==> config.mk <==
export PLATFORM = asap7
export DESIGN_NAME = router_fsm
export DESIGN_NICKNAME = d
export VERILOG_FILES = /design/src/rtl/router_fsm.sv
export SDC_FILE = /design/constraint.sdc
export NUM_CORES = 1
export LEC_CHECK = 0
export BUFFER_PORTS_ARGS = -buffer_cell BUFx3_ASAP7_75t_R
export CORE_AREA = 1 1 7.1 7.3
export CORNER = WC
export CTS_BUF_LIST = BUFx8_ASAP7_75t_R
export DETAILED_ROUTE_END_ITERATION = 10
export DIE_AREA = 0 0 8.1 8.3
export PLACE_DENSITY = 0.54
export REMOVE_ABC_BUFFERS = 1
export SYNTH_ARGS = -nofsm -noshare
export SYNTH_HDL_FRONTEND = slang
export SYNTH_SLANG_ARGS = --single-unit
==> constraint.sdc <==
# times in ps, capacitances in fF
create_clock -name clk -period 495 [get_ports clk]
set_input_delay 49.5 -clock clk [delete_from_list [all_inputs] [get_ports clk]]
set_output_delay 49.5 -clock clk [all_outputs]
set_load 1 [all_outputs]
==> src/rtl/router_fsm.sv <==
// router_fsm: packet-reception controller that sequences the 1x3 router register/synchroniser datapath.
module router_fsm #(
    parameter int DATA_WIDTH = 8
) (
    input  logic                  clk,
    input  logic                  resetn,
    input  logic                  pkt_valid,
    input  logic [DATA_WIDTH-1:0] data_in,
    input  logic                  fifo_full,
    input  logic                  fifo_empty0,
    input  logic                  fifo_empty1,
    input  logic                  fifo_empty2,
    input  logic                  soft_reset0,
    input  logic                  soft_reset1,
    input  logic                  soft_reset2,
    input  logic                  parity_done,
    input  logic                  low_pkt_valid,
    output logic                  detect_add,
    output logic                  lfd_state,
    output logic                  ld_state,
    output logic                  laf_state,
    output logic                  full_state,
    output logic                  write_enb_reg,
    output logic                  rst_int_reg,
    output logic                  busy
);
    typedef enum logic [2:0] {DA, WTE, LFD, LD, FFS, LAF, LP, CPE} state_t;
    state_t     state_q, state_d;
    logic [1:0] addr_q, addr_d;
    logic       sel_empty, sel_soft, hdr_empty;
    logic [7:0] out_d;
    logic       unused_hi;
    assign unused_hi = ^data_in[DATA_WIDTH-1:2];
    always_comb begin
        sel_empty = addr_q == 2'd0 ? fifo_empty0 : addr_q == 2'd1 ? fifo_empty1 : addr_q == 2'd2 ? fifo_empty2 : 1'b0;
        sel_soft  = addr_q == 2'd0 ? soft_reset0 : addr_q == 2'd1 ? soft_reset1 : addr_q == 2'd2 ? soft_reset2 : 1'b0;
        hdr_empty = data_in[1:0] == 2'd0 ? fifo_empty0 : data_in[1:0] == 2'd1 ? fifo_empty1 : fifo_empty2;
        addr_d    = (state_q == DA && pkt_valid) ? data_in[1:0] : addr_q;
        state_d   = DA;
        if (state_q != DA && sel_soft)
            state_d = DA;
        else
            case (state_q)
                DA:      state_d = (pkt_valid && data_in[1:0] != 2'd3) ? (hdr_empty ? LFD : WTE) : DA;
                WTE:     state_d = sel_empty ? LFD : WTE;
                LFD:     state_d = LD;
                LD:      state_d = fifo_full ? FFS : (!pkt_valid ? LP : LD);
                FFS:     state_d = fifo_full ? FFS : LAF;
                LAF:     state_d = parity_done ? DA : (low_pkt_valid ? LP : LD);
                LP:      state_d = CPE;
                CPE:     state_d = fifo_full ? FFS : DA;
                default: state_d = DA;
            endcase
        // Outputs are registered from the next state, so they track state_q exactly.
        out_d = {state_d == DA, state_d == LFD, state_d == LD, state_d == LAF, state_d == FFS,
                 state_d == LD || state_d == LP || state_d == LAF, state_d == CPE,
                 state_d != DA && state_d != LD};
    end
    always_ff @(posedge clk) begin
        if (!resetn) begin
            state_q <= DA;
            addr_q  <= 2'd0;
            {detect_add, lfd_state, ld_state, laf_state, full_state, write_enb_reg, rst_int_reg, busy} <= 8'b1000_0000;
        end else begin
            state_q <= state_d;
            addr_q  <= addr_d;
            {detect_add, lfd_state, ld_state, laf_state, full_state, write_enb_reg, rst_int_reg, busy} <= out_d;
        end
    end
endmodule

Yosys cells after proc, flatten, opt, wreduce, memory -nomap -nowiden
Cells that the tools add are included.

Logic and storage cells: 59. Output and inout bits: 8. Input port bits: 20. Register bits after elaboration: 13. Bits in latches: 0. RAM bits: 0. Memories: 0. ROM bits: 0.

Magnitude comparators: 0. Equality and inequality tests: 18. $mul: 0. Multiplexer cells: 19. Div/mod/pow operators: 0. Reductions and logical operators: 12. Shift operators: 0. Add/sub/neg operators: 0. Bitwise logic cells: 0.

Operators with widths (number): == test 3 bit (second input constant) (8); one-hot mux 3 bit (8 select lines) (1); 2-to-1 mux 3 bit (6); == test 3 x 2 -> 1 bit (second input constant) (4); 2-to-1 mux 1 bit (9); zero test 3 bit (2); 2-to-1 mux 2 bit (3); nonzero test 3 bit (2); == test 2 x 1 -> 1 bit (second input constant) (2); logical AND 1 bit (4); zero test 2 bit (2); == test 3 x 1 -> 1 bit (second input constant) (1); != test 3 x 2 -> 1 bit (second input constant) (1); == test 2 bit (second input constant) (1); logical OR 1 bit (2); != test 2 bit (second input constant) (1).

Depth between registers and ports, before layout
Gate-level depths: netlist of the first run.

Word-level depth: 10. Mapped depth: 8. Mapped depth without buffers: 6.

Worst setup path after synthesis of the first run
OpenSTA, ideal clock, no wires.

Kind: register -> register. Start: register state_q[1]. End: register write_enb_reg. Cell stages (with the launch flop): 9. Path slack: 97.3 ps. Period minus slack after synthesis: 397.7 ps. Arrival: 387.3 ps. Required time: 484.6 ps. Setup time: 10.4 ps. Path buffers: 2. Cell sequence: DFFHQNx1 > BUFx6f > AND2x4 > AO21x1 > AO32x1 > OA211x2 > BUFx6f > AND3x2 > OR3x2.

Cells in the longest elaborated chain, start to end: 6. Elaborated cells between the ends (all ways): 17. Classes of those cells: eq/ne (10); mux (2); reduce/logical (5).

Ends and longest elaborated chain: start, declared (line 28) `state_t state_q, state_d;`; start signal, assigned (line 65) `state_q <= state_d;`; == test 3 bit, or another cell as far along (line 43) `case (state_q)`; one-hot mux 3 bit (8 select lines) / logical AND 1 bit (equally long branches) (line 43, 40); 2-to-1 mux 3 bit (*) (line 40) `if (state_q != DA && sel_soft)`; == test 3 x 2 -> 1 bit / == test 3 bit (equally long branches) (line 56) `state_d == LD || state_d == LP || state_d == LAF, state_d == CPE,`; logical OR 1 bit (line 56); logical OR 1 bit (*) (line 56); end signal, assigned (line 67) `{detect_add, lfd_state, ld_state, laf_state, full_state, write_enb_reg, rst_int_reg, busy} <= out_d;`; end, declared (line 23) `output logic write_enb_reg,`.

Every way passes the cells marked *; elsewhere a longest branch is shown, timed or not. A chain may end at the register's enable or synchronous reset.

Worst setup path in the final report of the first run
Same ends and word-level chain as after synthesis.

==> qor.yml, run 1 <==
run_status:
  outcome: "complete, no violations"
detailed_routing:
  detail_route.iter0.violations: 9
  post-route-drc-count: 0
  ant_nets: 0
  vias: 784
  route.detailed.wl_per_inst_um: 1.217
  detail_route.wirelength_um: 191
  drt_pass1_iterations: 2
  avgViaCountPerCell: 4.994
place:
  post-place-cells: 153
  dp_hpwl_um: 165.2
  post_dp_cell_area_um2: 13.54
  place.port_buffers: 21
  post-place-ws_ps: 76.39
  gpl.final_weighted_congestion: 0.4857
worst_setup_path:
  reg2reg_slack_ps: 72
  critical_path_peak_fanout: 7
  critical_path.startpoint_type: "flop"
  timing.rr.start: "state_q[1]"
  worst_r2r_endpoint: "write_enb_reg"
  worst-endpoint-arrival_ps: 477
  crit_path_cell_trace: "AND2x4, AO21x1, AO32x1, OA211x2, AND3x2, OR3x2"
  cpLargestDelayFamily: "compound AO/OA/AOI/OAI gates"
  timing.critical_path.required_ps: 550
  worst_path_largest_cell_delay_ps: 116
  reg2reg_depth: 6
  timing.critical_path.slowest_stage_cell: "DFFHQNx1_ASAP7_75t_R"
  path_buf_inv: 0
  setup.worst_path.end_class: "flop"
  startpoint: "state_q[1]"
  worst-setup-path-type: "flop to flop"
yosys:
  synth_most_common_cell: "INVx1_ASAP7_75t_R"
  register_bit_count_reported_by_yosys: 13
  synth.lib_cells_used.distinct: 25
  ys_warn_count: 1
  async_reset_ff_share_pct: 0
  yosys.area.top_type: "DFFHQNx1_ASAP7_75t_R"
  cell_count_after_synthesis: 89
  synth.avg_cell_area_um2: 0.1206
  synth_flop_cell: "DFFHQNx1_ASAP7_75t_R"
  synth_top_cell_area_share_pct: 35.33
  post_synth_instance_area_um2: 10.73
  synthTopCellsByCount: "20 x INVx1_ASAP7_75t_R, 13 x DFFHQNx1_ASAP7_75t_R, 11 x AO21x1_ASAP7_75t_R"
  portion_of_the_post_synthesis_area_used_by_sequential_elements_pct: 35.33
  yosys-top-cells-area: "DFFHQNx1_ASAP7_75t_R 35%, AO21x1_ASAP7_75t_R 9.0%, INVx1_ASAP7_75t_R 8.2%"
power:
  switching_power_uw: 30.70
  leakage_nw: 170.6
  power_frac_clock_pct: 23.1
  irDropWorstVdd_mv: 1.937
  power_report.internal_total_uw: 73.71
  combinationalPowerShare_pct: 41.3
  power.density_nw_per_um2: 7411
  share_seq_of_total_power_pct: 35.6
  proportion_of_total_power_due_to_net_switching_pct: 29.36
final_layout:
  final_core_utilization_pct: 37.58
  diodes_inserted: 0
  number_of_standard_cells_in_the_layout_taps_in_and_fillers_out: 157
  largest_registers: "state_q x3, addr_q x2"
  area_growth_syn_to_layout_pct: 31.52
  final-seq-area_um2: 3.791
  postLayoutCellArea_um2: 14.11
  fillerInstances: 220
  max_flop_register: "state_q"
  final_layout_size_suffix_gt1_share_pct: 42.34
  multi_input_gate_area_in_the_final_layout_um2: 5.628
  largest_reg_flops: 3
  final_stage_net_count: 132
floorplan:
  die_width_um: 8.100
  core_um2: 37.56
  die_area_um2: 67.23
  placementRows: 23
  start_util_pct: 28.57
  floorplan.die.height_um: 8.300
  io_pins: 28
timing:
  final.min_clock_period_ps: 422.5
  pins_over_their_slew_limit: 0
  timing_hold_violations_final: 0
  setup_tns_ps: 0
  min_period_over_period_pct: 85.36
  worst_slew_pin_slew_ps: 106.6
  postLayoutSetupSlackWorst_ps: 72.47
  fmax_ghz: 2.367
  slew_headroom_pct: 66.67
  timing.clock.skew_ps: 1.493
  finalSetupViolCount: 0
  grt_setup_unrepaired: "no"
flow_run:
  number_of_violations_of_the_max_capacitance_limit: 0
grt:
  gr-usage-all-layers_pct: 3.935
  grt_remaining_overflow: 0
  pin_count_of_the_biggest_net_entering_global_routing: 8
  grt_pass1_wl_um: 333
  grt_pass1_vias: 776
clock_tree:
  clk_transition_reported_paths_ps: 18
  cts_root_buffer: "BUFx8_ASAP7_75t_R"
  post_cts_resize_count: 0
  number_of_buffers_inserted_by_hold_repair_at_cts: 0
  postCtsSetupRepairBufs: 0
  cts_htree_levels: 1
  cts-root-to-sink-buffers: 2
  number_of_clock_buffers_inserted_by_tritoncts: 3
  cts_sinks: 13
  clock_latency_ps: 60
  tritoncts: "built"
worst_hold_path:
  holdCritPathClass: "input port to flop"
  holdPathEnd: "full_state"
  worstHoldStart: "resetn"
  min_path_cells: 2
## metrics by stage
stage / hold slack, ps / total power [mW]
after floorplan: 54.79 / 0.07037
after detailed placement: 87.12 / 0.08138
after CTS: 21.81 / 0.1052
final: 22.60 / 0.1046
after global routing: 22.15 / 0.1091
after global placement: 86.87 / 0.08086
## cell families (layout without fill, tap and decap cells)
family	after synthesis	in the layout	share of synthesized area [%]
AOI/OAI and AO/OA	29	29	31.11
buffers and inverters	24	46	12.23
and+or+nand+nor	22	22	19.84
DFF	13	13	35.33
xor gates and xnor gates	1	1	1.495
## how the worst max path moves through the flow
| stage | end | slack (ps) | cells after the start |
|---|---|---|---|
| finish | write_enb_reg | 72 | 6 |
| detailed placement | write_enb_reg | 76 | 6 |
| floorplan | write_enb_reg | 88 | 5 |
| CTS | write_enb_reg | 73 | 6 |
| global placement | write_enb_reg | 79 | 6 |
| global route | write_enb_reg | 63 | 6 |
## placed cells by master (no fill, tap or decap), types with 2 or more instances in the layout
cell type and n:
BUFx8_ASAP7_75t_R 3, AO32x1_ASAP7_75t_R 2, OAI21x1_ASAP7_75t_R 2, DFFHQNx1_ASAP7_75t_R 13, AOI221x1_ASAP7_75t_R 2, INVx1_ASAP7_75t_R 21, OA211x2_ASAP7_75t_R 4, AND3x1_ASAP7_75t_R 4
OA21x2_ASAP7_75t_R 2, BUFx3_ASAP7_75t_R 21, AND2x2_ASAP7_75t_R 8, AND4x2_ASAP7_75t_R 3, AO21x1_ASAP7_75t_R 11, AOI22x1_ASAP7_75t_R 2, AO221x1_ASAP7_75t_R 2
## power by group through the flow
stage	Clock [mW]	Sequential, mW	Combinational [mW]
6_report	0.0241	0.0372	0.0432
5_1_grt	0.0255	0.0375	0.0460
4_1_cts	0.0243	0.0372	0.0437
3_5_place_dp	0	0.0380	0.0434
3_3_place_gp	0	0.0379	0.0429
2_1_floorplan	0	0.0374	0.0330
## layer usage
metal  routed length, µm  GRT usage [%]  vias up
M7                     0              0        -
M6                     0              0        0
M5                     6          1.577        0
M4                    15          2.195        7
M3                    92          7.592       26
M2                    76          7.961      402
M1                     -              -      349
## cell type report
type,count,share of cell area [%]
repair buffers,22,13.53
clock buffers,3,3.719
multi-input cells,52,39.88
clock inverters,1,0.3099
inverters,20,6.198
flip-flops and latches,13,26.86
well taps,46,9.504
No activity file was read; power rests on OpenSTA's default activity.
==> inputs of run 2 (changes only) <==
--- a/config.mk
+++ b/config.mk
@@ -6,12 +6,12 @@
 export NUM_CORES = 1
 export LEC_CHECK = 0
 export BUFFER_PORTS_ARGS = -buffer_cell BUFx3_ASAP7_75t_R
-export CORE_AREA = 1 1 7.1 7.3
+export CORE_AREA = 1 1 6.3 6.5
 export CORNER = WC
 export CTS_BUF_LIST = BUFx8_ASAP7_75t_R
 export DETAILED_ROUTE_END_ITERATION = 10
-export DIE_AREA = 0 0 8.1 8.3
-export PLACE_DENSITY = 0.54
+export DIE_AREA = 0 0 7.3 7.5
+export PLACE_DENSITY = 0.67
 export REMOVE_ABC_BUFFERS = 1
 export SYNTH_ARGS = -nofsm -noshare
 export SYNTH_HDL_FRONTEND = slang
==> run 2 against run 1 <==
Setup slack better by 4.2 ps. Highest routed layer unchanged. Clock skew is 0.51 ps higher. Combinational power hardly changed.
==> qor.yml, run 2 (synthesis gave the netlist of run 1 again) <==
detailed_routing:
  avgViaCountPerCell: 5.238
  ant_nets: 0
  vias: 791
  route.detailed.wl_per_inst_um: 1.159
  detail_route.wirelength_um: 175
  post-route-drc-count: 0
  drt_pass1_iterations: 2
  detail_route.iter0.violations: 20
floorplan:
  floorplan.die.height_um: 7.500
  die_area_um2: 54.75
  core_um2: 28.29
  placementRows: 20
  start_util_pct: 37.94
  die_width_um: 7.300
  io_pins: 28
place:
  place.port_buffers: 21
  gpl.final_weighted_congestion: 0.5007
  dp_hpwl_um: 153.6
flow_run:
  number_of_violations_of_the_max_capacitance_limit: 0
power:
  power_frac_clock_pct: 23.3
  combinationalPowerShare_pct: 41.2
  share_seq_of_total_power_pct: 35.5
  power_report.internal_total_uw: 73.81
  leakage_nw: 171.0
  irDropWorstVdd_mv: 3.559
  power.density_nw_per_um2: 7496
  switching_power_uw: 30.61
  proportion_of_total_power_due_to_net_switching_pct: 29.27
timing:
  slew_headroom_pct: 66.75
  worst_slew_pin_slew_ps: 106.4
  pins_over_their_slew_limit: 0
  fmax_ghz: 2.390
  min_period_over_period_pct: 84.52
  timing.clock.skew_ps: 2.004
  holdWs_ps: 22.16
  timing_hold_violations_final: 0
  final.min_clock_period_ps: 418.4
  setup_tns_ps: 0
  finalSetupViolCount: 0
  grt_setup_unrepaired: "no"
final_layout:
  largest_registers: "state_q x3, addr_q x2"
  mostFrequentLayoutCell: "BUFx3_ASAP7_75t_R"
  area_growth_syn_to_layout_pct: 30.03
  final_core_utilization_pct: 49.33
  final_stage_net_count: 132
  final_layout_size_suffix_gt1_share_pct: 43.24
  diodes_inserted: 0
  largest_reg_flops: 3
  most_used_cells_in_the_layout_excluding_fill_and_tap_cells: "21 x BUFx3_ASAP7_75t_R, 20 x INVx1_ASAP7_75t_R, 13 x DFFHQNx1_ASAP7_75t_R, 11 x AO21x1_ASAP7_75t_R, 8 x AND2x2_ASAP7_75t_R"
  max_flop_register: "state_q"
worst_setup_path:
  critical_path.startpoint_type: "flop"
  timing.critical_path.required_ps: 551
  worst-endpoint-arrival_ps: 474
  critical_path_peak_fanout: 7
  worst-setup-path-type: "flop to flop"
  setup.worst_path.end_class: "flop"
grt:
  grt_remaining_overflow: 0
  gr-usage-all-layers_pct: 4.224
  grt_pass1_vias: 810
  grt_pass1_wl_um: 299
  pin_count_of_the_biggest_net_entering_global_routing: 9
run_status:
  outcome: "complete, no violations"
clock_tree:
  clk_transition_reported_paths_ps: 18
  postCtsSetupRepairBufs: 0
  clock_latency_ps: 60
  cts-root-to-sink-buffers: 2
  number_of_clock_buffers_inserted_by_tritoncts: 3
  post_cts_resize_count: 0
  cts_sinks: 13
  cts_root_buffer: "BUFx8_ASAP7_75t_R"
  tritoncts: "built"
  cts_htree_levels: 1
  number_of_buffers_inserted_by_hold_repair_at_cts: 0
worst_hold_path:
  holdCritPathClass: "input port to flop"
## run 2: area by class of cell
class	instances	area, µm²
flip-flops and latches	13	3.791
well taps	40	1.166
inverters	20	0.8748
multi-input cells	52	5.628
clock inverters	1	0.05832
clock buffers	3	0.5249
fillers	163	14.33
repair buffers	22	1.910
## run 2: per-stage QoR
step | total power, mW | instance area [µm²] | worst slack (ps) | instances
after floorplan | 0.07037 | 10.29 | 87.88 | 85
after global placement | 0.08063 | 13.37 | 80.36 | 147
after detailed placement | 0.08098 | 13.37 | 82.09 | 147
after CTS | 0.1050 | 13.95 | 80.84 | 151
after global routing | 0.1081 | 13.95 | 70.52 | 151
final | 0.1046 | 13.95 | 76.63 | 151
## run 2: final timing paths
| kind | start | cells after the start | to | slack (ps) |
|---|---|---|---|---|
| worst max-delay path | state_q[1] | 6 | write_enb_reg | 77 |
| worst min-delay path | resetn | 2 | full_state | 22 |
| worst max register to register | state_q[1] | 6 | write_enb_reg | 77 |
| worst min register to register | addr_q[0] | 2 | state_q[2] | 150 |
## run 2: power groups by stage
stage | Combinational [mW] | Sequential, mW | Clock, mW
finish | 0.0430 | 0.0371 | 0.0244
floorplan | 0.0330 | 0.0374 | 0
CTS | 0.0432 | 0.0371 | 0.0247
global placement | 0.0427 | 0.0379 | 0
detailed placement | 0.0432 | 0.0378 | 0
global route | 0.0452 | 0.0374 | 0.0256
## run 2: routing by layer
metal / GRT usage [%] / up-vias / routed length (µm)
M7: 0 / - / 0
M6: 0 / 0 / 0
M5: 1.826 / 0 / 7
M4: 3.563 / 9 / 22
M3: 8.249 / 34 / 82
M2: 7.255 / 399 / 62
M1: - / 349 / -
## run 2: worst max-delay path, stage by stage (launching register included)
cell,delay (ps)
DFFHQNx1_ASAP7_75t_R,116
AND2x4_ASAP7_75t_R,51
AO21x1_ASAP7_75t_R,30
AO32x1_ASAP7_75t_R,57
OA211x2_ASAP7_75t_R,72
AND3x2_ASAP7_75t_R,35
OR3x2_ASAP7_75t_R,51
==> inputs of run 3 (changes only) <==
--- a/config.mk
+++ b/config.mk
@@ -5,12 +5,13 @@
 export SDC_FILE = /design/constraint.sdc
 export NUM_CORES = 1
 export LEC_CHECK = 0
+export ABC_AREA = 1
 export BUFFER_PORTS_ARGS = -buffer_cell BUFx3_ASAP7_75t_R
-export CORE_AREA = 1 1 6.3 6.5
+export CORE_AREA = 1 1 5.5 8.9
 export CORNER = WC
 export CTS_BUF_LIST = BUFx8_ASAP7_75t_R
 export DETAILED_ROUTE_END_ITERATION = 10
-export DIE_AREA = 0 0 7.3 7.5
+export DIE_AREA = 0 0 6.5 9.9
 export PLACE_DENSITY = 0.67
 export REMOVE_ABC_BUFFERS = 1
 export SYNTH_ARGS = -nofsm -noshare
==> constraint.sdc (replaced) <==
# times in ps, capacitances in fF
create_clock -name clk -period 340 [get_ports clk]
set_input_delay 34 -clock clk [delete_from_list [all_inputs] [get_ports clk]]
set_output_delay 34 -clock clk [all_outputs]
set_load 1 [all_outputs]
==> run 3 against run 2 <==
The flow now finishes with violations (negative setup slack). Power rose by 83%. Sequential share of layout area fell by 7.3 points. Setup slack got worse by 130 ps. Sequential cell count did not move. Clock power rose by 46%. Critical path depth rose by 5. Final area rose by 36%. Area after synthesis rose by 22%. Non-clock buffer count rose by 24. Largest cell class unchanged. Synthesized cell count rose by 28%.
==> qor.yml, run 3 <==
worst_setup_path:
  critical_path_peak_fanout: 4
  reg2reg_slack_ps: -49
  worst-endpoint-arrival_ps: 429
  timing.critical_path.required_ps: 380
  startpoint: "state_q[1]"
  timing.rr.start: "state_q[1]"
  reg2reg_depth: 11
  worstSetupEndpoint: "write_enb_reg"
  critical_path.startpoint_type: "flop"
  worst_r2r_endpoint: "write_enb_reg"
  worst-setup-path-type: "flop to flop"
  setup.worst_path.end_class: "flop"
yosys:
  portion_of_the_post_synthesis_area_used_by_sequential_elements_pct: 29.02
  ys_warn_count: 1
  synthTopCellsByCount: "21 x INVx1_ASAP7_75t_R, 13 x DFFHQNx1_ASAP7_75t_R, 13 x NAND2x1_ASAP7_75t_R"
  synth_most_common_cell: "INVx1_ASAP7_75t_R"
  yosys-top-cells-area: "DFFHQNx1_ASAP7_75t_R 29%, NAND2x1_ASAP7_75t_R 8.7%, NOR2x1_ASAP7_75t_R 8.0%"
  post_synth_instance_area_um2: 13.06
  yosys.area.top_type: "DFFHQNx1_ASAP7_75t_R"
  synth_top_cell_area_share_pct: 29.02
  async_reset_ff_share_pct: 0
  synth.lib_cells_used.distinct: 23
  synth_flop_cell: "DFFHQNx1_ASAP7_75t_R"
  synth.avg_cell_area_um2: 0.1146
  register_bit_count_reported_by_yosys: 13
  cell_count_after_synthesis: 114
floorplan:
  placementRows: 28
  die_area_um2: 64.35
  die_width_um: 6.500
  start_util_pct: 39.02
  core_um2: 33.48
  floorplan.die.height_um: 9.900
  io_pins: 28
place:
  dp_hpwl_um: 209.5
  place.port_buffers: 21
  gpl.final_weighted_congestion: 0.4850
  post-place-ws_ps: -65.78
detailed_routing:
  vias: 980
  ant_nets: 0
  post-route-drc-count: 0
  drt_pass1_iterations: 2
  avgViaCountPerCell: 4.516
  m2_length_um: 60
  detail_route.iter0.violations: 4
  route.m4.wl_um: 17
  m3_wirelength_um: 135
  route.detailed.wl_per_inst_um: 1.055
  detail_route.wirelength_um: 229
power:
  irDropWorstVdd_mv: 3.969
  leakage_nw: 252.3
  power.density_nw_per_um2: 10050
final_layout:
  final_stage_net_count: 182
  final_layout_size_suffix_gt1_share_pct: 44.10
  fillerInstances: 188
  diodes_inserted: 0
  mostFrequentLayoutCell: "BUFx3_ASAP7_75t_R"
  area_growth_syn_to_layout_pct: 45.76
  largest_registers: "state_q x3, addr_q x2"
  most_used_cells_in_the_layout_excluding_fill_and_tap_cells: "28 x BUFx3_ASAP7_75t_R, 22 x INVx1_ASAP7_75t_R, 14 x BUFx2_ASAP7_75t_R, 13 x NAND2x1_ASAP7_75t_R, 13 x DFFHQNx1_ASAP7_75t_R"
  largest_reg_flops: 3
  max_flop_register: "state_q"
grt:
  global_route.peak_usage_layer: "M3"
  grt_remaining_overflow: 0
  grt_pass1_vias: 1074
  grtUsagem2_pct: 6.651
  pin_count_of_the_biggest_net_entering_global_routing: 8
  gr-usage-all-layers_pct: 4.911
  grt_pass1_wl_um: 400
  groute.layer.m3.usage_pct: 11.85
  global_route.usage.m4_pct: 1.576
timing:
  worst_slew_pin_slew_ps: 89.46
  timing.clock.skew_ps: 1.643
  finalSetupViolCount: 11
  slew_headroom_pct: 72.04
  grt_setup_unrepaired: "yes"
  final.min_clock_period_ps: 389.5
  pins_over_their_slew_limit: 0
  timing_hold_violations_final: 0
  fmax_ghz: 2.568
  holdWs_ps: 14.24
  min_period_over_period_pct: 114.5
  postLayoutSetupSlackWorst_ps: -49.46
clock_tree:
  clock_latency_ps: 60
  tritoncts: "built"
  number_of_clock_buffers_inserted_by_tritoncts: 3
  number_of_buffers_inserted_by_hold_repair_at_cts: 0
  cts_root_buffer: "BUFx8_ASAP7_75t_R"
  cts-root-to-sink-buffers: 2
  cts_htree_levels: 1
  clk_transition_reported_paths_ps: 18
  cts_sinks: 13
worst_hold_path:
  worstHoldStart: "resetn"
  holdCritPathClass: "input port to flop"
flow_run:
  number_of_violations_of_the_max_capacitance_limit: 0
run_status:
  outcome: "finished, violations left"
  violations: "negative setup slack"
-- run 3: timing repair --
action	4_1_cts	5_1_grt
endpoints found under the hold margin	0	0
setup endpoints to repair	11	11
gates resized for setup	6	0
pin swaps	5	1
setup buffers	1	0
-- run 3: cell type report --
class	instances	area (µm²)	area share, %
Tap cell	56	1.633	8.576
Sequential cell	13	3.791	19.91
Timing Repair Buffer	46	4.053	21.29
Clock buffer	3	0.5249	2.757
Inverter	26	1.268	6.662
Clock inverter	1	0.04374	0.2297
Multi-Input combinational cell	72	7.727	40.58
-- run 3: report_power, final --
| part | leakage [nW] | total (mW) | internal [mW] | switching, mW |
|---|---|---|---|---|
| clock | 10.3 | 0.0357 | 0.0238 | 0.0119 |
| sequential | 35.0 | 0.0539 | 0.0494 | 0.00445 |
| combinational | 207 | 0.102 | 0.0491 | 0.0526 |
| total | 252 | 0.191 | 0.122 | 0.0689 |
-- run 3: critical path, cell delays in order (launching register included) --
cell and delay, ps:
DFFHQNx1_ASAP7_75t_R 100, INVx3_ASAP7_75t_R 31, NOR2x2_ASAP7_75t_R 26, NAND2x2_ASAP7_75t_R 17
NAND2x1_ASAP7_75t_R 21, NOR2x1_ASAP7_75t_R 21, NAND2x1_ASAP7_75t_R 24, OAI21x1_ASAP7_75t_R 34
BUFx6f_ASAP7_75t_R 38, OAI21x1_ASAP7_75t_R 19, NAND2x1_ASAP7_75t_R 18, AOI21x1_ASAP7_75t_R 18
-- run 3: kinds of logic (layout without fill, tap and decap cells) --
logic type             Yosys count  in the layout  synth area share, %
AND/OR/NAND/NOR                 55             55                44.42
buffers and inverters           29             76                11.94
flip-flops                      13             13                29.02
AO/OA/AOI/OAI                   17             17                14.62
-- run 3: stage by stage --
step	utilization [%]	std cells	setup TNS, ps	power (mW)	cell area, µm²
2_1_floorplan	-	111	-453.9	0.1196	12.77
6_report	56.88	217	-452.0	0.1914	19.04
5_1_grt	56.88	217	-633.0	0.1987	19.04
4_1_cts	56.88	217	-472.3	0.1929	19.04
3_5_place_dp	54.53	212	-590.8	0.1555	18.25
3_3_place_gp	54.53	212	-561.3	0.1541	18.25
-- run 3: worst min path at each step --
stage / to / slack (ps) / cells after the start
2_1_floorplan: state_q[0] / 38 / 1
3_3_place_gp: state_q[0] / 80 / 2
3_5_place_dp: state_q[0] / 80 / 2
4_1_cts: state_q[0] / 14 / 2
5_1_grt: state_q[0] / 15 / 2
6_report: state_q[0] / 14 / 2
-- run 3: routing by layer --
layer	vias up	share of wire (%)
M1	445	-
M2	493	26
M3	31	59
M4	11	7.4
M5	0	7.0
M6	0	0
M7	-	0
